This run uses the ASAP7 PDK with modified .lib files. The gates' delay, capacitance and power values were changed, so the results differ from those of the original ASAP7. The other PDK files (.lef, .gds, wire RC) are unchanged.

--- src/rtl/morse_char_decoder_pkg.sv ---
`default_nettype none
// ============================================================================
// Module      : morse_char_decoder_pkg
// Description : Shared constants and state encoding for the Morse character
//               decoder (ASCII codes, default code length, FSM states).
// Revision    : 1.0 - initial release
// ============================================================================
package morse_char_decoder_pkg;

    localparam logic [7:0] c_ASCII_SPACE      = 8'h20;
    localparam logic [7:0] c_ASCII_UNKNOWN    = 8'h3F;
    localparam int         c_MAX_SYMBOLS_DFLT = 5;

    // S_IDLE: no group pending, S_COLLECT: group pending, S_SPACE: word-gap space owed
    typedef enum logic [1:0] {
        S_IDLE    = 2'd0,
        S_COLLECT = 2'd1,
        S_SPACE   = 2'd2
    } state_t;

endpackage : morse_char_decoder_pkg
`default_nettype wire

--- src/rtl/morse_char_decoder_lut.sv ---
`default_nettype none
// ============================================================================
// Module      : morse_lut
// Description : Pure combinational Morse code lookup. The key is the symbol
//               count plus the symbol bits (first symbol MSB-side, dot=0,
//               dash=1, right-aligned). Covers A-Z and 0-9; anything else
//               returns UNKNOWN_CHAR.
// Revision    : 1.0 - initial release
// ============================================================================
module morse_lut
    import morse_char_decoder_pkg::*;
#(
    parameter int         MAX_SYMBOLS  = c_MAX_SYMBOLS_DFLT,
    parameter int         LEN_W        = $clog2(MAX_SYMBOLS + 1),
    parameter logic [7:0] UNKNOWN_CHAR = c_ASCII_UNKNOWN
) (
    input  logic [LEN_W-1:0]       sym_len,
    input  logic [MAX_SYMBOLS-1:0] sym_bits,
    output logic [7:0]             ascii
);

    // Every legal code fits in five symbols, so the table only ever needs a
    // 3-bit length and 5-bit pattern regardless of MAX_SYMBOLS.
    logic       w_len_ok;
    logic [7:0] w_key;

    assign w_len_ok = (32'(sym_len) <= 5);
    assign w_key    = {3'(sym_len), 5'(sym_bits)};

    // Table lookup: {len, bits} -> ASCII
    always_comb begin
        ascii = UNKNOWN_CHAR;
        if (w_len_ok) begin
            case (w_key)
                8'b001_00000: ascii = 8'h45; // E .
                8'b001_00001: ascii = 8'h54; // T -
                8'b010_00001: ascii = 8'h41; // A .-
                8'b010_00000: ascii = 8'h49; // I ..
                8'b010_00011: ascii = 8'h4D; // M --
                8'b010_00010: ascii = 8'h4E; // N -.
                8'b011_00100: ascii = 8'h44; // D -..
                8'b011_00110: ascii = 8'h47; // G --.
                8'b011_00101: ascii = 8'h4B; // K -.-
                8'b011_00111: ascii = 8'h4F; // O ---
                8'b011_00010: ascii = 8'h52; // R .-.
                8'b011_00000: ascii = 8'h53; // S ...
                8'b011_00001: ascii = 8'h55; // U ..-
                8'b011_00011: ascii = 8'h57; // W .--
                8'b100_01000: ascii = 8'h42; // B -...
                8'b100_01010: ascii = 8'h43; // C -.-.
                8'b100_00010: ascii = 8'h46; // F ..-.
                8'b100_00000: ascii = 8'h48; // H ....
                8'b100_00111: ascii = 8'h4A; // J .---
                8'b100_00100: ascii = 8'h4C; // L .-..
                8'b100_00110: ascii = 8'h50; // P .--.
                8'b100_01101: ascii = 8'h51; // Q --.-
                8'b100_00001: ascii = 8'h56; // V ...-
                8'b100_01001: ascii = 8'h58; // X -..-
                8'b100_01011: ascii = 8'h59; // Y -.--
                8'b100_01100: ascii = 8'h5A; // Z --..
                8'b101_11111: ascii = 8'h30; // 0 -----
                8'b101_01111: ascii = 8'h31; // 1 .----
                8'b101_00111: ascii = 8'h32; // 2 ..---
                8'b101_00011: ascii = 8'h33; // 3 ...--
                8'b101_00001: ascii = 8'h34; // 4 ....-
                8'b101_00000: ascii = 8'h35; // 5 .....
                8'b101_10000: ascii = 8'h36; // 6 -....
                8'b101_11000: ascii = 8'h37; // 7 --...
                8'b101_11100: ascii = 8'h38; // 8 ---..
                8'b101_11110: ascii = 8'h39; // 9 ----.
                default:      ascii = UNKNOWN_CHAR;
            endcase
        end
    end

endmodule : morse_lut
`default_nettype wire

--- src/rtl/morse_char_decoder.sv ---
`default_nettype none
// ============================================================================
// Module      : morse_char_decoder
// Description : Accumulates dot/dash pulses into a symbol group, decodes the
//               group on a letter/word gap, inserts a space after word gaps
//               and queues characters in a small FIFO with a valid/ready
//               output stream.
// Revision    : 1.0 - initial release
// ============================================================================
module morse_char_decoder
    import morse_char_decoder_pkg::*;
#(
    parameter int         MAX_SYMBOLS  = c_MAX_SYMBOLS_DFLT,
    parameter int         FIFO_DEPTH   = 4,
    parameter logic [7:0] UNKNOWN_CHAR = c_ASCII_UNKNOWN
) (
    input  logic       clk,
    input  logic       reset_n,
    input  logic       dot,
    input  logic       dash,
    input  logic       lg,
    input  logic       wg,
    output logic [7:0] char_data,
    output logic       char_valid,
    input  logic       char_ready,
    output logic       overrun,
    output logic       busy
);

    localparam int c_LEN_W = $clog2(MAX_SYMBOLS + 1);
    localparam int c_PTR_W = $clog2(FIFO_DEPTH);
    localparam int c_CNT_W = c_PTR_W + 1;

    state_t                 r_state;
    logic [MAX_SYMBOLS-1:0] r_sym_bits;
    logic [c_LEN_W-1:0]     r_sym_len;
    logic                   r_overlong;

    logic [7:0]             r_mem [FIFO_DEPTH];
    logic [c_PTR_W-1:0]     r_wr_ptr;
    logic [c_PTR_W-1:0]     r_rd_ptr;
    logic [c_CNT_W-1:0]     r_count;

    logic       w_sym;
    logic       w_gap;
    logic [7:0] w_lut_char;
    logic [7:0] w_dec_char;
    logic       w_push;
    logic [7:0] w_push_data;
    logic       w_pop;
    logic       w_full;
    logic       w_wr;

    // Gaps win over symbols in the same cycle; dash wins over dot (bit = dash).
    assign w_sym = dot | dash;
    assign w_gap = lg | wg;

    morse_lut #(
        .MAX_SYMBOLS  (MAX_SYMBOLS),
        .LEN_W        (c_LEN_W),
        .UNKNOWN_CHAR (UNKNOWN_CHAR)
    ) u_lut (
        .sym_len  (r_sym_len),
        .sym_bits (r_sym_bits),
        .ascii    (w_lut_char)
    );

    assign w_dec_char = r_overlong ? UNKNOWN_CHAR : w_lut_char;

    // Select what, if anything, goes into the queue this cycle
    always_comb begin
        w_push      = 1'b0;
        w_push_data = w_dec_char;
        case (r_state)
            S_IDLE: begin
                if (wg) begin
                    w_push      = 1'b1;
                    w_push_data = c_ASCII_SPACE;
                end
            end
            S_COLLECT: begin
                if (w_gap) begin
                    w_push      = 1'b1;
                    w_push_data = w_dec_char;
                end
            end
            S_SPACE: begin
                w_push      = 1'b1;
                w_push_data = c_ASCII_SPACE;
            end
            default: ;
        endcase
    end

    // Group state machine and symbol register
    always_ff @(posedge clk) begin
        if (!reset_n) begin
            r_state    <= S_IDLE;
            r_sym_bits <= '0;
            r_sym_len  <= '0;
            r_overlong <= 1'b0;
        end else begin
            case (r_state)
                S_IDLE, S_SPACE: begin
                    // A space owed from S_SPACE is pushed by the mux regardless.
                    if (!w_gap && w_sym) begin
                        r_sym_bits <= {{(MAX_SYMBOLS-1){1'b0}}, dash};
                        r_sym_len  <= c_LEN_W'(1);
                        r_overlong <= 1'b0;
                        r_state    <= S_COLLECT;
                    end else begin
                        r_state    <= S_IDLE;
                    end
                end
                S_COLLECT: begin
                    if (w_gap) begin
                        r_sym_bits <= '0;
                        r_sym_len  <= '0;
                        r_overlong <= 1'b0;
                        r_state    <= wg ? S_SPACE : S_IDLE;
                    end else if (w_sym) begin
                        if (r_sym_len == c_LEN_W'(MAX_SYMBOLS)) begin
                            r_overlong <= 1'b1;
                        end else begin
                            r_sym_bits <= {r_sym_bits[MAX_SYMBOLS-2:0], dash};
                            r_sym_len  <= r_sym_len + c_LEN_W'(1);
                        end
                    end
                end
                default: r_state <= S_IDLE;
            endcase
        end
    end

    // FIFO control: a full queue still accepts a push when the head leaves in
    // the same cycle. FIFO_DEPTH is a power of two, so pointers wrap naturally.
    assign w_pop  = (r_count != '0) & char_ready;
    assign w_full = (r_count == c_CNT_W'(FIFO_DEPTH));
    assign w_wr   = w_push & (~w_full | w_pop);

    // Queue pointers and occupancy
    always_ff @(posedge clk) begin
        if (!reset_n) begin
            r_wr_ptr <= '0;
            r_rd_ptr <= '0;
            r_count  <= '0;
        end else begin
            if (w_wr) begin
                r_wr_ptr <= r_wr_ptr + c_PTR_W'(1);
            end
            if (w_pop) begin
                r_rd_ptr <= r_rd_ptr + c_PTR_W'(1);
            end
            r_count <= r_count + c_CNT_W'(w_wr) - c_CNT_W'(w_pop);
        end
    end

    // Queue storage; contents are don't-care while the count says empty
    always_ff @(posedge clk) begin
        if (w_wr) begin
            r_mem[r_wr_ptr] <= w_push_data;
        end
    end

    assign char_valid = (r_count != '0);
    assign char_data  = char_valid ? r_mem[r_rd_ptr] : 8'h00;
    assign overrun    = w_push & w_full & ~w_pop;
    assign busy       = (r_state != S_IDLE);

endmodule : morse_char_decoder
`default_nettype wire

--- config.mk ---
export PLATFORM = asap7
export DESIGN_NAME = morse_char_decoder
export DESIGN_NICKNAME = d
export VERILOG_FILES = /design/src/rtl/morse_char_decoder_pkg.sv /design/src/rtl/morse_char_decoder_lut.sv /design/src/rtl/morse_char_decoder.sv
export SDC_FILE = /design/constraint.sdc
export NUM_CORES = 1
export LEC_CHECK = 0
export ABC_AREA = 1
export BUFFER_PORTS_ARGS = -buffer_cell BUFx2_ASAP7_75t_R
export CAP_MARGIN = 20
export CORE_MARGIN = 1.2
export CORE_UTILIZATION = 43
export CORNER = WC
export DETAILED_ROUTE_END_ITERATION = 8
export PLACE_DENSITY = 0.64
export SLEW_MARGIN = 20
export SYNTH_ARGS = -nofsm -noshare
export SYNTH_HDL_FRONTEND = slang
export SYNTH_SLANG_ARGS = --single-unit
export TNS_END_PERCENT = 30
export WC_NLDM_LIB_FILES = /design/modified/asap7sc7p5t_AO_RVT_SS_nldm_211120.lib /design/modified/asap7sc7p5t_INVBUF_RVT_SS_nldm_220122.lib /design/modified/asap7sc7p5t_OA_RVT_SS_nldm_211120.lib /design/modified/asap7sc7p5t_SIMPLE_RVT_SS_nldm_211120.lib /design/modified/asap7sc7p5t_SEQ_RVT_SS_nldm_220123.lib
--- constraint.sdc ---
# times in ps, capacitances in fF
create_clock -name clk -period 390 [get_ports clk]
set_clock_uncertainty 20 [all_clocks]
set_input_delay 19.5 -clock clk [delete_from_list [all_inputs] [get_ports clk]]
set_output_delay 19.5 -clock clk [all_outputs]
set_load 2 [all_outputs]
--- asap7_excerpts/config.mk ---
# Excerpt of asap7/config.mk
# The design's config.mk overrides what is set with ?=.
export DONT_USE_CELLS          = *x1p*_ASAP7* *xp*_ASAP7*
export DONT_USE_CELLS          += SDF* ICG*
export IO_PLACER_H             ?= M4
export IO_PLACER_V             ?= M5
export PLACE_DENSITY ?= 0.60
export MIN_ROUTING_LAYER       ?= M2
export MIN_CLK_ROUTING_LAYER   ?= M4
export MAX_ROUTING_LAYER       ?= M7
--- asap7_excerpts/tech.lef ---
# Excerpt of asap7/lef/asap7_tech_1x_201209.lef
LAYER M1
  TYPE ROUTING ;
  DIRECTION VERTICAL ;
  PITCH 0.036 ;
  WIDTH 0.018 ;
END M1
LAYER M2
  TYPE ROUTING ;
  DIRECTION HORIZONTAL ;
  WIDTH 0.018 ;
  PITCH 0.045 0.036 ;
END M2
LAYER M3
  TYPE ROUTING ;
  DIRECTION VERTICAL ;
  PITCH 0.036 ;
  WIDTH 0.018 ;
END M3
LAYER M4
  TYPE ROUTING ;
  DIRECTION HORIZONTAL ;
  PITCH 0.048 ;
  WIDTH 0.024 ;
END M4
LAYER M5
  TYPE ROUTING ;
  DIRECTION VERTICAL ;
  PITCH 0.048 ;
  WIDTH 0.024 ;
END M5
LAYER M6
  TYPE ROUTING ;
  DIRECTION HORIZONTAL ;
  PITCH 0.064 ;
  WIDTH 0.032 ;
END M6
LAYER M7
  TYPE ROUTING ;
  DIRECTION VERTICAL ;
  PITCH 0.064 ;
  WIDTH 0.032 ;
  TYPE ROUTING ;
  DIRECTION VERTICAL ;
END M7
# Excerpt of asap7/lef/asap7sc7p5t_28_R_1x_220121a.lef
SITE asap7sc7p5t
  CLASS CORE ;
  SIZE 0.054 BY 0.270 ;
END asap7sc7p5t
--- asap7_excerpts/setRC.tcl ---
# Excerpt of asap7/setRC.tcl
# kohm/um and fF/um, for estimates until the routed wires are extracted.
set_layer_rc -layer M2 -resistance 4.62311E-02 -capacitance 1.84542E-01
set_layer_rc -layer M3 -resistance 3.63251E-02 -capacitance 1.53955E-01
set_layer_rc -layer M4 -resistance 2.03083E-02 -capacitance 1.89434E-01
set_layer_rc -layer M5 -resistance 1.93005E-02 -capacitance 1.71593E-01
set_layer_rc -layer M6 -resistance 1.18619E-02 -capacitance 1.76146E-01
set_layer_rc -layer M7 -resistance 1.25311E-02 -capacitance 1.47030E-01
set_wire_rc -signal -resistance 3.23151E-02 -capacitance 1.73323E-01
set_wire_rc -clock -resistance 5.13971E-02 -capacitance 1.44549E-01
--- asap7_excerpts/modified/cells.lib ---
/* modified .lib (not the original values) */
/* An excerpt, not the whole library; the values are the modified ones that the flow read. It holds,
   for a selection of cell families, the type with the most total area after synthesis (run 1). It
   also covers part of the worst setup path after layout (run 1). Delay tables are given for some
   arcs of that path, cut to the rows and columns near its slews and loads. Where several tables fit
   an arc's edges, the slowest sets its delay; tables that set no delay on this path are left out.
   Further tables are examples, with their first few index points only. Units and nominal
   conditions, the same in each file, are given once. Other cells, attributes and tables are
   omitted. */
/* /design/modified/asap7sc7p5t_AO_RVT_SS_nldm_211120.lib (modified) */
library (asap7sc7p5t_AO_RVT_SS_nldm_211120) {
  delay_model : table_lookup;
  capacitive_load_unit (1,ff);
  leakage_power_unit : "1pW";
  time_unit : "1ps";
  voltage_unit : "1V";
  nom_voltage : 0.63;
  lu_table_template (delay_template_7x7_x1) {
    variable_1 : input_net_transition;
    variable_2 : total_output_net_capacitance;
  }
  cell (AO21x1_ASAP7_75t_R) {
    area : 0.08748;
    leakage_power () {
      value : 1404.1;
    }
    pin (Y) {
      direction : output;
      function : "(A1 * A2) + (B)";
      max_capacitance : 46.08;
      timing () {
        related_pin : "A1";
        timing_sense : positive_unate;
        timing_type : combinational;
        cell_rise (delay_template_7x7_x1) {
          index_1 ("5, 10, 20");
          index_2 ("0.72, 1.44, 2.88");
          values ( \
            "20.8508, 25.2878, 33.4623", \
            "21.9178, 26.3574, 34.5307", \
            "23.9816, 28.3921, 36.5682" \
          );
        }
      }
    }
    pin (A1) {
      direction : input;
      capacitance : 0.565957;
    }
    pin (A2) {
      direction : input;
      capacitance : 0.581077;
    }
    pin (B) {
      direction : input;
      capacitance : 0.582055;
    }
  }
}
/* /design/modified/asap7sc7p5t_INVBUF_RVT_SS_nldm_220122.lib (modified) */
library (asap7sc7p5t_INVBUF_RVT_SS_nldm_211120) {
  lu_table_template (delay_template_7x7_x1) {
    variable_1 : input_net_transition;
    variable_2 : total_output_net_capacitance;
  }
  cell (BUFx2_ASAP7_75t_R) {
    area : 0.0729;
    leakage_power () {
      value : 1188.12;
    }
    pin (Y) {
      direction : output;
      function : "A";
      max_capacitance : 92.16;
      timing () {
        related_pin : "A";
        timing_sense : positive_unate;
        timing_type : combinational;
        cell_rise (delay_template_7x7_x1) {
          index_1 ("5, 10, 20");
          index_2 ("1.44, 2.88");
          values ( \
            "18.7935, 22.8727", \
            "20.2542, 24.3517", \
            "23.0207, 27.0812" \
          );
        }
      }
    }
    pin (A) {
      direction : input;
      capacitance : 0.693905;
    }
  }
  cell (INVx1_ASAP7_75t_R) {
    area : 0.04374;
    leakage_power () {
      value : 487.939;
    }
    pin (Y) {
      direction : output;
      function : "!A";
      max_capacitance : 46.08;
    }
    pin (A) {
      direction : input;
      capacitance : 0.590341;
    }
  }
  cell (INVx2_ASAP7_75t_R) {
    area : 0.05832;
    pin (Y) {
      direction : output;
      function : "!A";
      max_capacitance : 92.16;
      timing () {
        related_pin : "A";
        timing_sense : negative_unate;
        timing_type : combinational;
        cell_rise (delay_template_7x7_x1) {
          index_1 ("20, 40");
          index_2 ("1.44, 2.88, 5.76");
          values ( \
            "9.8124, 13.1843, 19.4947", \
            "12.9906, 17.7092, 24.5919" \
          );
        }
      }
    }
    pin (A) {
      direction : input;
      capacitance : 1.13155;
    }
  }
}
/* /design/modified/asap7sc7p5t_OA_RVT_SS_nldm_211120.lib (modified) */
library (asap7sc7p5t_OA_RVT_SS_nldm_211120) {
  lu_table_template (delay_template_7x7_x1) {
    variable_1 : input_net_transition;
    variable_2 : total_output_net_capacitance;
  }
  power_lut_template (power_template_7x7_x1) {
    variable_1 : input_transition_time;
    variable_2 : total_output_net_capacitance;
  }
  cell (OAI21x1_ASAP7_75t_R) {
    area : 0.11664;
    leakage_power () {
      value : 1279.17;
    }
    pin (Y) {
      direction : output;
      function : "(!A1 * !A2) + (!B)";
      max_capacitance : 46.08;
      timing () {
        related_pin : "A1";
        timing_sense : negative_unate;
        timing_type : combinational;
        cell_rise (delay_template_7x7_x1) {
          index_1 ("5, 10, 20");
          index_2 ("0.72, 1.44, 2.88");
          values ( \
            "12.0897, 15.8306, 23.1977", \
            "13.2183, 16.9415, 24.3615", \
            "15.6387, 19.3713, 26.8049" \
          );
        }
      }
      internal_power () {
        related_pin : "B";
        when : "(!A1 * A2)";
        rise_power (power_template_7x7_x1) {
          index_1 ("5, 10");
          index_2 ("0.72, 1.44");
          values ( \
            "0.447738, 0.45334", \
            "0.43978, 0.44537" \
          );
        }
      }
    }
    pin (A1) {
      direction : input;
      capacitance : 1.00768;
    }
    pin (A2) {
      direction : input;
      capacitance : 0.85688;
    }
    pin (B) {
      direction : input;
      capacitance : 1.14421;
    }
  }
}
/* /design/modified/asap7sc7p5t_SIMPLE_RVT_SS_nldm_211120.lib (modified) */
library (asap7sc7p5t_SIMPLE_RVT_SS_nldm_211120) {
  lu_table_template (delay_template_7x7_x1) {
    variable_1 : input_net_transition;
    variable_2 : total_output_net_capacitance;
  }
  power_lut_template (power_template_7x7_x1) {
    variable_1 : input_transition_time;
    variable_2 : total_output_net_capacitance;
  }
  cell (AND2x4_ASAP7_75t_R) {
    area : 0.1458;
    pin (Y) {
      direction : output;
      function : "(A * B)";
      max_capacitance : 184.32;
      timing () {
        related_pin : "B";
        timing_sense : positive_unate;
        timing_type : combinational;
        cell_rise (delay_template_7x7_x1) {
          index_1 ("20, 40");
          index_2 ("2.88, 5.76");
          values ( \
            "36.4639, 42.9081", \
            "43.5488, 49.9805" \
          );
        }
      }
    }
    pin (A) {
      direction : input;
      capacitance : 1.18149;
    }
    pin (B) {
      direction : input;
      capacitance : 1.13444;
    }
  }
  cell (AND3x1_ASAP7_75t_R) {
    area : 0.08748;
    leakage_power () {
      value : 693.588;
    }
    pin (Y) {
      direction : output;
      function : "(A * B * C)";
      max_capacitance : 46.08;
    }
    pin (A) {
      direction : input;
      capacitance : 0.680348;
    }
    pin (B) {
      direction : input;
      capacitance : 0.633805;
    }
    pin (C) {
      direction : input;
      capacitance : 0.632825;
    }
  }
  cell (FAx1_ASAP7_75t_R) {
    area : 0.20412;
    leakage_power () {
      value : 1350.81;
    }
    pin (CON) {
      direction : output;
      function : "(!A * !B) + (!A * !CI) + (!B * !CI)";
      max_capacitance : 46.08;
      timing () {
        related_pin : "CI";
        timing_sense : negative_unate;
        timing_type : combinational;
        when : "(A * !B)";
        cell_fall (delay_template_7x7_x1) {
          index_1 ("20, 40, 80");
          index_2 ("0.72, 1.44");
          values ( \
            "15.4264, 19.4474", \
            "19.6415, 23.7203", \
            "25.9692, 31.2855" \
          );
        }
      }
    }
    pin (SN) {
      direction : output;
      function : "(A * B * !CI) + (A * !B * CI) + (!A * B * CI) + (!A * !B * !CI)";
      max_capacitance : 46.08;
    }
    pin (A) {
      direction : input;
      capacitance : 1.71505;
    }
    pin (B) {
      direction : input;
      capacitance : 1.87657;
    }
    pin (CI) {
      direction : input;
      capacitance : 1.42402;
    }
  }
  cell (NAND2x1_ASAP7_75t_R) {
    area : 0.08748;
    leakage_power () {
      value : 887.313;
    }
    pin (Y) {
      direction : output;
      function : "(!A) + (!B)";
      max_capacitance : 46.08;
      internal_power () {
        related_pin : "B";
        rise_power (power_template_7x7_x1) {
          index_1 ("5, 10, 20");
          index_2 ("0.72, 1.44");
          values ( \
            "0.170317, 0.175645", \
            "0.163323, 0.169993", \
            "0.157891, 0.161489" \
          );
        }
      }
    }
    pin (A) {
      direction : input;
      capacitance : 1.08213;
    }
    pin (B) {
      direction : input;
      capacitance : 1.0816;
    }
  }
  cell (NAND2x2_ASAP7_75t_R) {
    area : 0.1458;
    pin (Y) {
      direction : output;
      function : "(!A) + (!B)";
      max_capacitance : 92.16;
      timing () {
        related_pin : "B";
        timing_sense : negative_unate;
        timing_type : combinational;
        cell_rise (delay_template_7x7_x1) {
          index_1 ("20, 40");
          index_2 ("1.44, 2.88");
          values ( \
            "14.5192, 18.4467", \
            "19.0804, 24.2536" \
          );
        }
      }
    }
    pin (A) {
      direction : input;
      capacitance : 2.09573;
    }
    pin (B) {
      direction : input;
      capacitance : 2.23581;
    }
  }
  cell (NOR2x1_ASAP7_75t_R) {
    area : 0.08748;
    leakage_power () {
      value : 743.892;
    }
    pin (Y) {
      direction : output;
      function : "(!A * !B)";
      max_capacitance : 46.08;
      timing () {
        related_pin : "B";
        timing_sense : negative_unate;
        timing_type : combinational;
        cell_fall (delay_template_7x7_x1) {
          index_1 ("10, 20");
          index_2 ("0.72, 1.44");
          values ( \
            "10.5558, 13.8783", \
            "13.7588, 17.1601" \
          );
        }
      }
    }
    pin (A) {
      direction : input;
      capacitance : 0.921401;
    }
    pin (B) {
      direction : input;
      capacitance : 0.936541;
    }
  }
  cell (OR3x1_ASAP7_75t_R) {
    area : 0.08748;
    leakage_power () {
      value : 1009.46;
    }
    pin (Y) {
      direction : output;
      function : "(A) + (B) + (C)";
      max_capacitance : 46.08;
    }
    pin (A) {
      direction : input;
      capacitance : 0.604097;
    }
    pin (B) {
      direction : input;
      capacitance : 0.561993;
    }
    pin (C) {
      direction : input;
      capacitance : 0.562566;
    }
  }
  cell (OR3x2_ASAP7_75t_R) {
    area : 0.10206;
    pin (Y) {
      direction : output;
      function : "(A) + (B) + (C)";
      max_capacitance : 92.16;
      timing () {
        related_pin : "B";
        timing_sense : positive_unate;
        timing_type : combinational;
        cell_fall (delay_template_7x7_x1) {
          index_1 ("10, 20, 40, 80");
          index_2 ("1.44, 2.88, 5.76");
          values ( \
            "63.4239, 70.9538, 82.8429", \
            "65.9324, 73.445, 85.3244", \
            "70.8818, 78.3998, 90.2846", \
            "81.1387, 88.7243, 100.692" \
          );
        }
      }
    }
    pin (A) {
      direction : input;
      capacitance : 0.604714;
    }
    pin (B) {
      direction : input;
      capacitance : 0.559636;
    }
    pin (C) {
      direction : input;
      capacitance : 0.592126;
    }
  }
  cell (TIELOx1_ASAP7_75t_R) {
    area : 0.04374;
    leakage_power () {
      value : 0.840158;
    }
    pin (L) {
      direction : output;
      function : "0";
    }
  }
  cell (XNOR2x2_ASAP7_75t_R) {
    area : 0.16038;
    leakage_power () {
      value : 1607.18;
    }
    pin (Y) {
      direction : output;
      function : "(A * B) + (!A * !B)";
      max_capacitance : 92.16;
    }
    pin (A) {
      direction : input;
      capacitance : 0.839038;
    }
    pin (B) {
      direction : input;
      capacitance : 0.798676;
    }
  }
  cell (XOR2x2_ASAP7_75t_R) {
    area : 0.16038;
    pin (Y) {
      direction : output;
      function : "(A * !B) + (!A * B)";
      max_capacitance : 92.16;
      timing () {
        related_pin : "B";
        timing_sense : negative_unate;
        timing_type : combinational;
        when : "A";
        cell_rise (delay_template_7x7_x1) {
          index_1 ("10, 20, 40, 80");
          index_2 ("1.44, 2.88");
          values ( \
            "54.738, 61.3139", \
            "58.6209, 65.2023", \
            "65.9266, 72.4899", \
            "76.8218, 83.3686" \
          );
        }
      }
    }
    pin (A) {
      direction : input;
      capacitance : 0.787947;
    }
    pin (B) {
      direction : input;
      capacitance : 0.838075;
    }
  }
}
/* /design/modified/asap7sc7p5t_SEQ_RVT_SS_nldm_220123.lib (modified) */
library (asap7sc7p5t_SEQ_RVT_SS_nldm_220123) {
  lu_table_template (delay_template_7x7) {
    variable_1 : input_net_transition;
    variable_2 : total_output_net_capacitance;
  }
  power_lut_template (passive_power_template_7x1) {
    variable_1 : input_transition_time;
  }
  cell (DFFHQNx1_ASAP7_75t_R) {
    area : 0.2916;
    leakage_power () {
      value : 2109.32;
    }
    pin (QN) {
      direction : output;
      function : "IQN";
      max_capacitance : 46.08;
      timing () {
        related_pin : "CLK";
        timing_sense : non_unate;
        timing_type : rising_edge;
        cell_fall (delay_template_7x7) {
          index_1 ("20, 40, 80");
          index_2 ("1.44, 2.88");
          values ( \
            "55.3949, 64.1595", \
            "59.9694, 68.736", \
            "67.0918, 75.8547" \
          );
        }
      }
    }
    pin (CLK) {
      direction : input;
      capacitance : 0.451104;
      internal_power () {
        when : "(!D * !QN)";
        fall_power (passive_power_template_7x1) {
          index_1 ("5, 10, 20");
          values ( \
            "0.419711, 0.417755, 0.413945" \
          );
        }
      }
    }
    pin (D) {
      direction : input;
      capacitance : 0.529973;
    }
    ff (IQN,IQNN) {
      clocked_on : "CLK";
      next_state : "!D";
    }
  }
}
# results with the modified .lib
Word level (Yosys, flattened, before mapping)
Memory sizes are Yosys's and may differ from the RTL's. A register that Yosys moved wholly into a read port is not among the register bits.
Index checks and enable logic that the tools add are counted.
{"block": "classes", "magnitude_cmp": 1, "n_reduce_logical": 9, "n_addsub": 5, "mux": 32, "bitwise": 9, "n_eq_ne": 45}
{"cell": "one-hot mux 7 bit (36 select lines)", "n": 1}
{"cell": "== test 8 bit (second input constant)", "n": 22}
{"cell": "== test 8 x 7 -> 1 bit (second input constant)", "n": 12}
{"cell": "two-way mux 8 bit", "n": 4}
{"cell": "two-way mux 5 bit", "n": 4}
{"cell": "== test 8 x 6 -> 1 bit (second input constant)", "n": 2}
{"cell": "one-hot mux 8 bit (2 select lines)", "n": 1}
{"cell": "two-way mux 3 bit", "n": 4}
{"cell": "one-hot mux 5 bit (2 select lines)", "n": 1}
{"cell": "two-way mux 1 bit", "n": 9}
{"cell": "inequality test 3 bit (second input constant)", "n": 3}
{"cell": "two-way mux 2 bit", "n": 4}
{"cell": "AND reduction 4 bit", "n": 2}
{"cell": "== test 3 bit (second input constant)", "n": 2}
{"cell": "one-hot mux 3 bit (2 select lines)", "n": 1}
{"cell": "adder 2 x 1 -> 2 bit (second input constant)", "n": 2}
{"cell": "bitwise AND 1 bit", "n": 4}
{"cell": "inequality test 2 bit (second input constant)", "n": 2}
{"cell": "one-hot mux 2 bit (2 select lines)", "n": 1}
{"cell": "nonzero test 2 bit", "n": 2}
{"cell": "adder 3 x 1 -> 3 bit", "n": 1}
{"cell": "adder 3 x 1 -> 3 bit (second input constant)", "n": 1}
{"cell": "<= comparator 3 bit (second input constant)", "n": 1}
{"cell": "bitwise OR 1 bit", "n": 3}
{"cell": "11 further kinds", "n": 12}
{"block": "totals", "register_bits": 18, "memories": 1, "input_bits": 7, "output_inout_bits": 11, "elab_cells": 109, "mem_bits_rw": 32}
{"name": "r_mem", "words": 4, "word_bits": 8, "read_ports": 1, "rd_ports_with_merged_regs": 1, "write_ports": 1, "line": "morse_char_decoder.sv:39", "text": "logic [7:0] r_mem [FIFO_DEPTH];"}

Longest topological paths before layout
Gate-level depths: netlist (run 1).
{"block": "depth", "word_depth": 6, "mapped_depth": 14, "mapped_depth_nobuf": 14}

By module
Synthesis (run 1) repeated with hierarchy kept, for this count alone.
{"block": "unflattened", "cells_unflattened": 499, "hier_area_um2": 57.212}
{"module": "morse_char_decoder", "instances": 1, "cells_each": 326, "area_each_um2": 40.460, "seq_area_each_um2": 15.163}
{"module": "morse_lut", "instances": 1, "cells_each": 173, "area_each_um2": 16.752, "seq_area_each_um2": 0.000}

Worst setup path after synthesis (run 1)
Ideal clock, no wire load.
{"block": "synth_path", "kind": "register to register", "from": "register r_count[1]", "to": "register r_count[2]", "path_stages_with_launch": 11, "period_less_slack_ps": 412.9, "setup_ps": 20.1, "slack_ps": -22.9, "n_path_buf": 1, "arrival_time_ps": 372.8, "required_time_ps": 349.9, "path_cell_list": "DFFHQNx1 AND3x1 BUFx6f INVx4 NAND2x2 OR3x2 NAND2x2 AND2x4 FAx1 XOR2x2 NOR2x1"}
{"block": "synth_between", "elab_chain_len": 6, "word_cells_on_any_way": 8, "cone_classes": "add/sub: 2; eq/ne: 1; bitwise: 4; reduce/logical: 1"}
{"element": "start, declared", "line": "morse_char_decoder.sv:42", "text": "logic [c_CNT_W-1:0] r_count;"}
{"element": "start signal, assigned", "line": "morse_char_decoder.sv:154", "text": "r_count <= r_count + c_CNT_W'(w_wr) - c_CNT_W'(w_pop);"}
{"element": "nonzero test 3 bit *"}
{"element": "named net char_valid", "line": "morse_char_decoder.sv:24", "text": "output logic char_valid,"}
{"element": "bitwise AND 1 bit *", "line": "morse_char_decoder.sv:137", "text": "assign w_pop = (r_count != '0) & char_ready;"}
{"element": "bitwise OR 1 bit", "line": "morse_char_decoder.sv:139", "text": "assign w_wr = w_push & (~w_full | w_pop);"}
{"element": "bitwise AND 1 bit", "line": "morse_char_decoder.sv:139"}
{"element": "adder 3 x 1 -> 3 bit", "line": "morse_char_decoder.sv:154"}
{"element": "subtractor 3 x 1 -> 3 bit *", "line": "morse_char_decoder.sv:154"}
Mark *: on every way through the listed nets, which the timed path passes. The rest lies on a longest branch.
A chain may end at the register's enable or synchronous reset.

Worst setup path in the final report (run 1)
{"block": "layout_path", "from": "register r_state[1]", "to": "register r_count[2]"}
{"block": "layout_between", "elab_chain_len": 5, "word_cells_on_any_way": 7, "cone_classes": "add/sub: 2; eq/ne: 2; mux: 1; bitwise: 1; reduce/logical: 1"}
{"element": "start, declared", "line": "morse_char_decoder.sv:34", "text": "state_t r_state;"}
{"element": "start signal, assigned", "line": "morse_char_decoder.sv:120", "text": "r_state <= wg ? S_SPACE : S_IDLE;"}
{"element": "== test 2 bit, or another cell as far along", "line": "morse_char_decoder.sv:74", "text": "case (r_state)"}
{"element": "one-hot mux 1 bit (3 select lines) *", "line": "morse_char_decoder.sv:74"}
{"element": "bitwise AND 1 bit *", "line": "morse_char_decoder.sv:139"}
{"element": "adder 3 x 1 -> 3 bit *", "line": "morse_char_decoder.sv:154"}
{"element": "subtractor 3 x 1 -> 3 bit *", "line": "morse_char_decoder.sv:154"}
Every way passes the cells marked *; elsewhere a longest branch is shown, timed or not.

Use of the excerpt's cells after synthesis (run 1)
{"lib_cell": "DFFHQNx1", "n": 48, "total_area_um2": 13.997}
{"lib_cell": "OAI21x1", "n": 58, "total_area_um2": 6.765}
{"lib_cell": "NAND2x1", "n": 54, "total_area_um2": 4.724}
{"lib_cell": "AO21x1", "n": 35, "total_area_um2": 3.062}
{"lib_cell": "INVx1", "n": 65, "total_area_um2": 2.843}
{"lib_cell": "NOR2x1", "n": 32, "total_area_um2": 2.799}
{"lib_cell": "NAND2x2", "n": 12, "total_area_um2": 1.750}
{"lib_cell": "BUFx2", "n": 11, "total_area_um2": 0.802}
{"lib_cell": "INVx2", "n": 8, "total_area_um2": 0.467}
{"lib_cell": "OR3x1", "n": 5, "total_area_um2": 0.437}
{"lib_cell": "AND3x1", "n": 4, "total_area_um2": 0.350}
{"lib_cell": "AND2x4", "n": 2, "total_area_um2": 0.292}
{"lib_cell": "FAx1", "n": 1, "total_area_um2": 0.204}
{"lib_cell": "XNOR2x2", "n": 1, "total_area_um2": 0.160}
{"lib_cell": "XOR2x2", "n": 1, "total_area_um2": 0.160}
{"lib_cell": "OR3x2", "n": 1, "total_area_um2": 0.102}
{"lib_cell": "TIELOx1", "n": 1, "total_area_um2": 0.044}
{"lib_cell": "types not in the excerpt (18)", "n": 82, "total_area_um2": 11.504}
{"lib_cell": "total", "n": 421, "total_area_um2": 50.461}

Worst setup path after layout (run 1), arc by arc
With extracted wires. A load is pins plus wire; the timer also models wire resistance, so a delay can differ from the table's value at that load.
{"block": "layout_path_start", "kind": "register to register", "launch_clock_arrival_ps": 64.9}
{"lib_cell": "DFFHQNx1", "arc": "CLK -> QN", "edge_in_out": "rise -> fall", "input_wire_delay_ps": 0.0, "in_slew_ps": 32.8, "fanout": 2, "output_load_fF": 2.15, "arc_delay_ps": 62.6}
{"lib_cell": "INVx2", "arc": "A -> Y", "edge_in_out": "fall -> rise", "input_wire_delay_ps": 0.1, "in_slew_ps": 32.5, "fanout": 2, "output_load_fF": 2.46, "arc_delay_ps": 14.7}
{"lib_cell": "NOR2x2", "arc": "A -> Y", "edge_in_out": "rise -> fall", "input_wire_delay_ps": 0.2, "in_slew_ps": 17.7, "fanout": 3, "output_load_fF": 3.36, "arc_delay_ps": 18.9}
{"lib_cell": "INVx2", "arc": "A -> Y", "edge_in_out": "fall -> rise", "input_wire_delay_ps": 0.3, "in_slew_ps": 25.0, "fanout": 3, "output_load_fF": 3.83, "arc_delay_ps": 16.3}
{"lib_cell": "NOR2x2", "arc": "B -> Y", "edge_in_out": "rise -> fall", "input_wire_delay_ps": 0.2, "in_slew_ps": 22.6, "fanout": 3, "output_load_fF": 2.58, "arc_delay_ps": 17.2}
{"lib_cell": "OR3x2", "arc": "B -> Y", "edge_in_out": "fall -> fall", "input_wire_delay_ps": 0.2, "in_slew_ps": 24.6, "fanout": 2, "output_load_fF": 3.19, "arc_delay_ps": 75.8}
{"lib_cell": "NAND2x2", "arc": "B -> Y", "edge_in_out": "fall -> rise", "input_wire_delay_ps": 0.3, "in_slew_ps": 38.2, "fanout": 2, "output_load_fF": 2.18, "arc_delay_ps": 21.2}
{"lib_cell": "AND2x4", "arc": "B -> Y", "edge_in_out": "rise -> rise", "input_wire_delay_ps": 0.2, "in_slew_ps": 23.2, "fanout": 2, "output_load_fF": 3.46, "arc_delay_ps": 38.8}
{"lib_cell": "FAx1", "arc": "CI -> CON", "edge_in_out": "rise -> fall", "input_wire_delay_ps": 0.1, "in_slew_ps": 23.2, "fanout": 1, "output_load_fF": 0.88, "arc_delay_ps": 17.0}
{"lib_cell": "XOR2x2", "arc": "B -> Y", "edge_in_out": "fall -> rise", "input_wire_delay_ps": 0.0, "in_slew_ps": 22.2, "fanout": 1, "output_load_fF": 1.11, "arc_delay_ps": 57.9}
{"lib_cell": "NOR2x1", "arc": "B -> Y", "edge_in_out": "rise -> fall", "input_wire_delay_ps": 0.1, "in_slew_ps": 19.3, "fanout": 1, "output_load_fF": 0.62, "arc_delay_ps": 13.0}
{"block": "layout_path_end", "arrival_time_ps": 420.3, "required_time_ps": 430.1, "slack_ps": 9.8}

# results with the modified .lib
==> flow_summary.ini, run 1 <==
[place]
routabilityCongestion = 0.599
dpl.hpwl_um = 664
portBuffers = 16
placed_area_um2 = 54.4
place_ws_ps = -3.65

[cts]
cts_htree_levels = 2
worstSkewPairLatency_ps = 66
ctsRootBufferMaster = BUFx4
cts_made_buffers = 5
cts.sinks = 48
clk_path_buf_depth = 2
clk_pin_slew_ps = 33
cts_tree = done

[yosys]
yosysSeqAreaShare = 0.277
syn_area_per_cell_um2 = 0.120
syn-num-nets = 429
syn_inst = 421
yosysWarnings = 1
ys_seq_elements = 48
synth_cell_types = 35
syn_area_um2 = 50.5

[die]
coreArea_um2 = 113
start_util = 0.446
fp.dieArea_um2 = 175
rows = 39
die_h_um = 13.2
ioPinCount = 18
fp.dieW_um = 13.2

[sta]
tightest_slew_ps = 120
slew_headroom = 0.625
grt_setup_unrepaired = false
max_freq_mhz = 2630
finalCritPeriodShare = 0.975
slew_viol_final = 0
fin_ws_ps = 9.81
hold_viol_final = 0
finalSetupViolations = 0
fin_crit_ps = 380

[final_layout]
drive_gt1_frac = 0.269
multi_input_area_um2 = 30.7
finalNetCount = 482
fillers = 603
fin_area_um2 = 56.5
final_common_cell = INVx1
antenna_cells = 0
fin_util = 0.499
area_growth_pct = 11.9
seqCellArea_um2 = 14.0
final_cell_mix = 65 x INVx1, 58 x OAI21x1, 58 x BUFx2

[run_status]
outcome = finished, final reports clean

[worst_setup_path]
crit_type = register to register
reg2reg_slack_ps = 10
start_kind = register
cp.buffers_inverters = 2
worstPathArrival_ps = 420
cp.required_ps = 430
path_cells = INVx2, NOR2x2, INVx2, NOR2x2, OR3x2, NAND2x2, AND2x4, FAx1, XOR2x2, NOR2x1
worstPathMaxFanout = 3
crit_path_end_kind = register
slowest_stage = OR3x2
cpPeakStageDelay_ps = 76
cp_top_family = simple AND/OR/NAND/NOR gates

[grt]
grt_pass1_wl_um = 1460
grtUsageTotal = 0.0618
grt_max_degree = 15
overflow = 0
grt_pass1_vias = 3252

[power]
ir_drop_v = 0.00540
power_density_mw_per_mm2 = 8500
p_leak_nw = 474

[detailed_routing]
drc = 0
vias = 3370
dr.pass1.iters = 3
drtIter0Drc = 52
avgViaCountPerCell = 6.09
ant_nets = 0
wl_per_cell_um = 1.54
wl_um = 852

[worst_hold_path]
hold_path.class = input port to register

[run]
cap_violations = 0
==> cell type report <==
type | instances | share of cell area
tap | 78 | 0.0403
clock buffer | 6 | 0.0111
sequential | 48 | 0.248
tie | 1 | 0.000774
timing repair buffer | 65 | 0.0867
multi-input combinational | 276 | 0.544
clock inverter | 2 | 0.00207
inverter | 77 | 0.0666
==> kinds of logic after synthesis <==
group | count (synthesis) | share of synthesized area
other cells | 1 | 0.000867
flops | 48 | 0.277
fa+ha+maj | 1 | 0.00405
xor+xnor | 2 | 0.00636
buf+inv | 96 | 0.114
compound gates | 128 | 0.279
simple gates | 145 | 0.319
==> worst reg2reg max path, delay by kind of cell, from the launching register on <==
| family | cells | stage delay (ps) |
|---|---|---|
| buffers and inverters | 2 | 32 |
| adders and majority gates | 1 | 17 |
| xor gates and xnor gates | 1 | 58 |
| DFF | 1 | 63 |
| and+or+nand+nor | 6 | 186 |
==> final timing paths <==
path	start	endpoint	cells past startpoint
setup / recovery	r_state[1]$_SDFFE_PN0P_	r_count[2]$_SDFF_PN0_	10
hold / removal	dash	r_sym_bits[0]$_SDFFE_PN0P_	5
setup reg to reg	r_state[1]$_SDFFE_PN0P_	r_count[2]$_SDFF_PN0_	10
hold reg to reg	r_mem[0][3]$_DFFE_PP_	r_mem[0][3]$_DFFE_PP_	3
==> per-layer routing <==
metal | GRT usage | up-vias | wire [µm]
M2 | 0.142 | 1779 | 348
M6 | 0 | 0 | 0
M1 | - | 1439 | -
M5 | 0.0144 | 0 | 17
M7 | 0 | - | 0
M4 | 0.0154 | 18 | 52
M3 | 0.127 | 134 | 434
==> where the power goes <==
group,internal [mW],switching [mW]
clock,0.0248,0.0382
combinational,0.114,0.117
sequential,0.166,0.0198
total,0.305,0.175
==> registers in the layout, summed over array words and instances (netlist names), named ones only <==
register,cells
r_sym_len,3
r_state,2
r_overlong,1
r_sym_bits,5
r_count,3
r_wr_ptr,2
r_rd_ptr,2
r_mem,28
==> Yosys cell counts (all sizes together) <==
cell / instances / area (µm²)
AND2: 2 / 0.292
AND3: 4 / 0.350
AO21: 35 / 3.06
AO22: 1 / 0.131
AO32: 1 / 0.117
AOI21: 18 / 2.10
AOI211: 2 / 0.350
BUF: 19 / 2.00
DFFHQN: 48 / 14.0
FA: 1 / 0.204
INV: 77 / 3.75
NAND2: 66 / 6.47
NAND3: 15 / 2.41
NOR2: 44 / 4.55
NOR3: 7 / 1.39
OA21: 7 / 0.714
OA211: 2 / 0.233
OAI21: 58 / 6.77
OAI22: 4 / 0.583
OR3: 6 / 0.539
OR4: 1 / 0.102
TIELO: 1 / 0.0437
XNOR2: 1 / 0.160
XOR2: 1 / 0.160
==> stage by stage <==
step / setup TNS (ps) / power, mW / instances / hold WS, ps
5_1_grt: 0 / 0.498 / 553 / 1.49
6_report: 0 / 0.480 / 553 / 2.33
2_1_floorplan: -24.8 / 0.389 / 421 / 11.0
3_3_place_gp: 0 / 0.417 / 528 / 40.7
3_5_place_dp: -3.65 / 0.418 / 528 / 41.5
4_1_cts: 0 / 0.480 / 545 / 1.52
==> what timing repair did <==
action / 4_1_cts / 5_1_grt
pin swaps: 0 / 5
resized for setup: 0 / 4
endpoints found under the setup margin: 1 / 25
setup buffers: 1 / 8
hold buffers: 8 / 0
endpoints found under the hold margin: 9 / 0
Power figures use the tool's default switching activity.
==> run 2: changes to the inputs <==
--- a/config.mk
+++ b/config.mk
@@ -9,10 +9,10 @@
 export BUFFER_PORTS_ARGS = -buffer_cell BUFx2_ASAP7_75t_R
 export CAP_MARGIN = 20
 export CORE_MARGIN = 1.2
-export CORE_UTILIZATION = 43
+export CORE_UTILIZATION = 56
 export CORNER = WC
 export DETAILED_ROUTE_END_ITERATION = 8
-export PLACE_DENSITY = 0.64
+export PLACE_DENSITY = 0.79
 export SLEW_MARGIN = 20
 export SYNTH_ARGS = -nofsm -noshare
 export SYNTH_HDL_FRONTEND = slang
# results with the modified .lib
==> flow_summary.ini, run 2 (synthesized netlist as in run 1, its figures left out) <==
[sta]
fin_crit_ps = 387
tightest_slew_ps = 115
finalSetupViolations = 0
finalCritPeriodShare = 0.992
max_freq_mhz = 2590
hold_viol_final = 0
fin_ws_ps = 3.26
fin_setup_tns_ps = 0
grt_setup_unrepaired = true
fin_hold_ws_ps = 4.00
slew_headroom = 0.641
slew_viol_final = 0

[grt]
grt_use_m2 = 0.179
overflow = 0
grt_pass1_vias = 3300
grtUsageTotal = 0.0778
grt_busiest_layer = M2
grt_use_m3 = 0.167
grt_pass1_wl_um = 1460
grt_util_m4 = 0.0178
grt_max_degree = 17

[detailed_routing]
vias = 3511
dr.pass1.iters = 4
drc = 0
wl_per_cell_um = 1.56
drtIter0Drc = 50
wl_um = 854
ant_nets = 0
avgViaCountPerCell = 6.42

[cts]
clk_path_buf_depth = 2
clk_pin_slew_ps = 55
ctsRootBufferMaster = BUFx2
cts.sinks = 48
cts_made_buffers = 5
cts_htree_levels = 2
worstSkewPairLatency_ps = 69
cts_tree = done

[die]
ioPinCount = 18
coreArea_um2 = 86.8
start_util = 0.582
fp.dieW_um = 11.9
rows = 34
die_h_um = 11.9
fp.dieArea_um2 = 141

[power]
power_density_mw_per_mm2 = 8330
p_total_uw = 473
ir_drop_v = 0.00353
p_leak_nw = 479

[worst_setup_path]
start_kind = register
worstPathArrival_ps = 425
worstSetupStartpoint = r_count[0]$_SDFF_PN0_
r2r-start = r_count[0]$_SDFF_PN0_
crit_path_end_kind = register
worstPathMaxFanout = 3
crit_type = register to register
cp.required_ps = 429

[final_layout]
area_growth_pct = 12.5
drive_gt1_frac = 0.284
final_common_cell = BUFx2
final_cell_mix = 67 x BUFx2, 64 x INVx1, 58 x OAI21x1
fin_util = 0.654
regMostFlops = r_mem
top_regs = r_mem: 28 flops, r_sym_bits: 5 flops
largest_reg_flops = 28
antenna_cells = 0
finalNetCount = 486

[run_status]
outcome = finished, final reports clean

[worst_hold_path]
min_from = char_ready
hold_path.class = input port to register

[place]
dpl.hpwl_um = 656
portBuffers = 16
routabilityCongestion = 0.557
place_ws_ps = -5.55

[run]
cap_violations = 0
## run 2: changes by cell type in the layout (fill, tap and decap cells not counted), moves of 2 or more
cell | previous run | this run
BUFx6f | 1 | 3
BUFx3 | 6 | 4
BUFx4 | 5 | 0
DFFHQNx2 | 1 | 3
BUFx2 | 58 | 67
DFFHQNx1 | 47 | 45
## run 2: cell type report
| class | count | area [µm²] |
|---|---|---|
| clock inverter | 3 | 0.467 |
| tie | 1 | 0.0437 |
| sequential | 48 | 14.0 |
| timing repair buffer | 69 | 5.31 |
| tap | 68 | 1.98 |
| inverter | 77 | 3.76 |
| fill | 437 | 30.0 |
| multi-input combinational | 276 | 30.8 |
| clock buffer | 5 | 0.365 |
## run 2: metrics by stage
step                      cell area (µm²)  std cells
after floorplan                      50.5        421
after global placement               53.9        515
after detailed placement             53.9        515
after CTS                            55.9        539
after global routing                 56.8        547
final                                56.8        547
## run 2: final timing paths
check / slack (ps) / end / cells after the start
worst max-delay path: 3 / r_count[2]$_SDFF_PN0_ / 10
worst min-delay path: 4 / register / 5
worst max register to register: 3 / r_count[2]$_SDFF_PN0_ / 10
worst min register to register: 49 / r_mem[1][3]$_DFFE_PP_ / 3
## run 2: worst max-delay path, stage by stage, from the launching register on
cell and delay (ps):
DFFHQNx1 63, INVx1 13, OR4x1 89, NAND2x2 24
INVx2 14, NAND2x2 16, NAND2x2 13, AND2x4 35
FAx1 24, XOR2x2 51, NOR2x1 14
## run 2: report_power, final
part,internal (mW),switching (mW),total [mW]
Sequential,0.165,0.0207,0.186
Clock,0.0147,0.0407,0.0555
Combinational,0.114,0.117,0.232
## run 2: repair_timing
item	CTS	global route
setup buffers	4	8
setup endpoints to repair	1	25
endpoints found under the hold margin	9	0
hold buffers	12	0
pin swaps	5	9
resized for setup	2	5
## run 2: metal layers
layer / wire length [µm] / up-vias
M1: - / 1447
M2: 337 / 1889
M3: 440 / 165
M4: 66 / 10
M5: 9 / 0
M6: 0 / 0
M7: 0 / -
==> run 3: changes to the inputs <==
--- a/config.mk
+++ b/config.mk
@@ -5,7 +5,6 @@
 export SDC_FILE = /design/constraint.sdc
 export NUM_CORES = 1
 export LEC_CHECK = 0
-export ABC_AREA = 1
 export BUFFER_PORTS_ARGS = -buffer_cell BUFx2_ASAP7_75t_R
 export CAP_MARGIN = 20
 export CORE_MARGIN = 1.2
@@ -16,6 +15,8 @@
 export SLEW_MARGIN = 20
 export SYNTH_ARGS = -nofsm -noshare
 export SYNTH_HDL_FRONTEND = slang
+export SYNTH_HIERARCHICAL = 1
+export SYNTH_MINIMUM_KEEP_SIZE = 0
 export SYNTH_SLANG_ARGS = --single-unit
 export TNS_END_PERCENT = 30
 export WC_NLDM_LIB_FILES = /design/modified/asap7sc7p5t_AO_RVT_SS_nldm_211120.lib /design/modified/asap7sc7p5t_INVBUF_RVT_SS_nldm_220122.lib /design/modified/asap7sc7p5t_OA_RVT_SS_nldm_211120.lib /design/modified/asap7sc7p5t_SIMPLE_RVT_SS_nldm_211120.lib /design/modified/asap7sc7p5t_SEQ_RVT_SS_nldm_220123.lib
# results with the modified .lib
==> flow_summary.ini, run 3 <==
[yosys]
synth.most_common_cell = NAND2x1
ys_seq_elements = 52
synth-main-ff-cell = DFFHQNx1
syn_inst = 401
yosysSeqAreaShare = 0.314
yosysWarnings = 33
ys_top_cells_by_count = 62 x NAND2x1, 54 x OA21x2, 52 x DFFHQNx1
syn_area_per_cell_um2 = 0.120
syn_area_um2 = 48.3
syn-num-nets = 409
synth_area_leaders = DFFHQNx1 31%, OA21x2 11%, NAND2x1 11%, OA211x2 5.3%, INVx1 4.3%
synthArstFlopShare = 0
synth_cell_types = 39
synth.top_cell.area_share = 0.314
synth_top_area_cell = DFFHQNx1

[die]
fp.dieArea_um2 = 137
fp.dieW_um = 11.7
rows = 33
die_h_um = 11.7
start_util = 0.587
ioPinCount = 18
coreArea_um2 = 82.3

[sta]
max_freq_mhz = 2120
finalSetupViolations = 29
fin_ws_ps = -82.1
hold_viol_final = 0
slew_viol_final = 0
tightest_slew_ps = 121
finalCritPeriodShare = 1.21
slew_headroom = 0.621
grt_setup_unrepaired = true
fin_crit_ps = 472
fin_hold_ws_ps = 5.35

[final_layout]
multi_input_area_um2 = 28.4
drive_gt1_frac = 0.464
antenna_cells = 0
top_regs = r_mem: 32 flops, r_sym_bits: 5 flops
area_growth_pct = 15.1
regMostFlops = r_mem
largest_reg_flops = 32
fillers = 443
final_common_cell = BUFx2
seqCellArea_um2 = 15.2
final_cell_mix = 91 x BUFx2, 62 x NAND2x1, 54 x OA21x2
fin_area_um2 = 55.6
finalNetCount = 488

[worst_setup_path]
worstSetupStartpoint = r_sym_bits[2]$_SDFFE_PN0P_
worstPathMaxFanout = 4
cp_top_family = simple AND/OR/NAND/NOR gates
start_kind = register
cp.required_ps = 422
slowest_stage = OR4x1
crit_path_end_kind = register
r2r-start = r_sym_bits[2]$_SDFFE_PN0P_
path_cells = INVx1, OR2x2, OR4x1, OR3x1, AND4x2, NAND3x1, OR2x2, AND3x4, OA21x2
crit_type = register to register
reg2reg_slack_ps = -82
cpPeakStageDelay_ps = 76
worstPathArrival_ps = 504
cpMostUsedCell = OR2x2
cp.buffers_inverters = 1

[run]
cap_violations = 0

[run_status]
outcome = finished, violations left
violations = negative setup slack

[grt]
grtUsageTotal = 0.0754
grt_util_m4 = 0.0143
overflow = 0
grt_pass1_vias = 3436
grt_use_m3 = 0.164
grt_max_degree = 33
grt_use_m2 = 0.169
grt_pass1_wl_um = 1420
grt_busiest_layer = M2

[detailed_routing]
wl_per_cell_um = 1.53
wl_m4_um = 66
dr.pass1.iters = 3
vias = 3735
drc = 0
wl_m2_um = 325
avgViaCountPerCell = 6.83
wl_m3_um = 428
drtIter0Drc = 133
wl_um = 836
ant_nets = 0

[place]
portBuffers = 17
placed_area_um2 = 54.1
routabilityCongestion = 0.598
dpl.hpwl_um = 627

[cts]
cts.sinks = 52
cts_htree_levels = 2
cts_made_buffers = 5
clk_pin_slew_ps = 57
clk_path_buf_depth = 2
ctsRootBufferMaster = BUFx2
cts_tree = done
worstSkewPairLatency_ps = 69

[power]
power_density_mw_per_mm2 = 10200
p_leak_nw = 488
ir_drop_v = 0.00431

[worst_hold_path]
hold_path.class = input port to register
min_from = reset_n
-- run 3: cell count changes after synthesis, sizes merged, moves of 13 or more --
cell / change
AND3: +17
AO21: -18
AOI21: -14
INV: -28
NAND3: -13
NOR2: -31
OA21: +47
OA211: +20
OAI21: -56
-- run 3: path summary, 6_finish.rpt --
| path | endpoint | depth (start not counted) |
|---|---|---|
| max | r_mem[1][6]$_DFFE_PP_ | 9 |
| min | r_wr_ptr[1]$_SDFFE_PN0P_ | 3 |
| max reg2reg | r_mem[1][6]$_DFFE_PP_ | 9 |
| min reg2reg | r_sym_bits[1]$_SDFFE_PN0P_ | 2 |
-- run 3: per-layer routing --
layer | vias up | part of all wire
M1 | 1553 | -
M2 | 1959 | 0.39
M3 | 209 | 0.51
M4 | 14 | 0.079
M5 | 0 | 0.019
M6 | 0 | 0
M7 | - | 0
-- run 3: final cells by class --
cell class / instances / area share
Sequential cell: 52 / 0.273
Timing Repair Buffer: 95 / 0.130
Tie cell: 1 / 0.000786
Multi-Input combinational cell: 276 / 0.511
Tap cell: 66 / 0.0346
Clock buffer: 6 / 0.00812
Clock inverter: 2 / 0.00314
Inverter: 49 / 0.0398
-- run 3: worst min-delay path: stages --
cell and delay, ps:
BUFx2 18, BUFx2 38, AND3x1 36
-- run 3: report_power, final --
part           internal, mW  leakage [nW]  switching (mW)
clock network        0.0166          5.81          0.0404
logic                 0.194           378          0.0939
registers             0.187           104          0.0367
total                 0.398           488           0.171
-- run 3: through the flow --
stage                     setup slack (ps)  TNS [ps]   util  cells  total power, mW
after floorplan                      -89.9     -2206      -    401            0.481
after global placement               -75.2     -1812  0.657    528            0.512
after detailed placement             -79.7     -1886  0.657    528            0.515
after CTS                            -82.7     -2088  0.676    547            0.571
after global routing                 -97.3     -2497  0.676    547            0.588
final                                -82.1     -2134  0.676    547            0.569
-- run 3: timing repair --
| item | in CTS | in global routing |
|---|---|---|
| setup buffers | 0 | 0 |
| hold endpoints to repair | 15 | 0 |
| pin swaps | 1 | 0 |
| gates resized for setup | 1 | 1 |
| gates cloned | 0 | 0 |
| hold buffers | 11 | 0 |
| endpoints found under the setup margin | 29 | 29 |
-- run 3: cells by family after synthesis --
family,count (synthesis),synth area share
compound gates,119,0.274
xor+xnor,6,0.0199
fa+ha+maj,1,0.00422
buf+inv,72,0.0996
flops,52,0.314
other cells,1,0.000905
simple gates,150,0.288
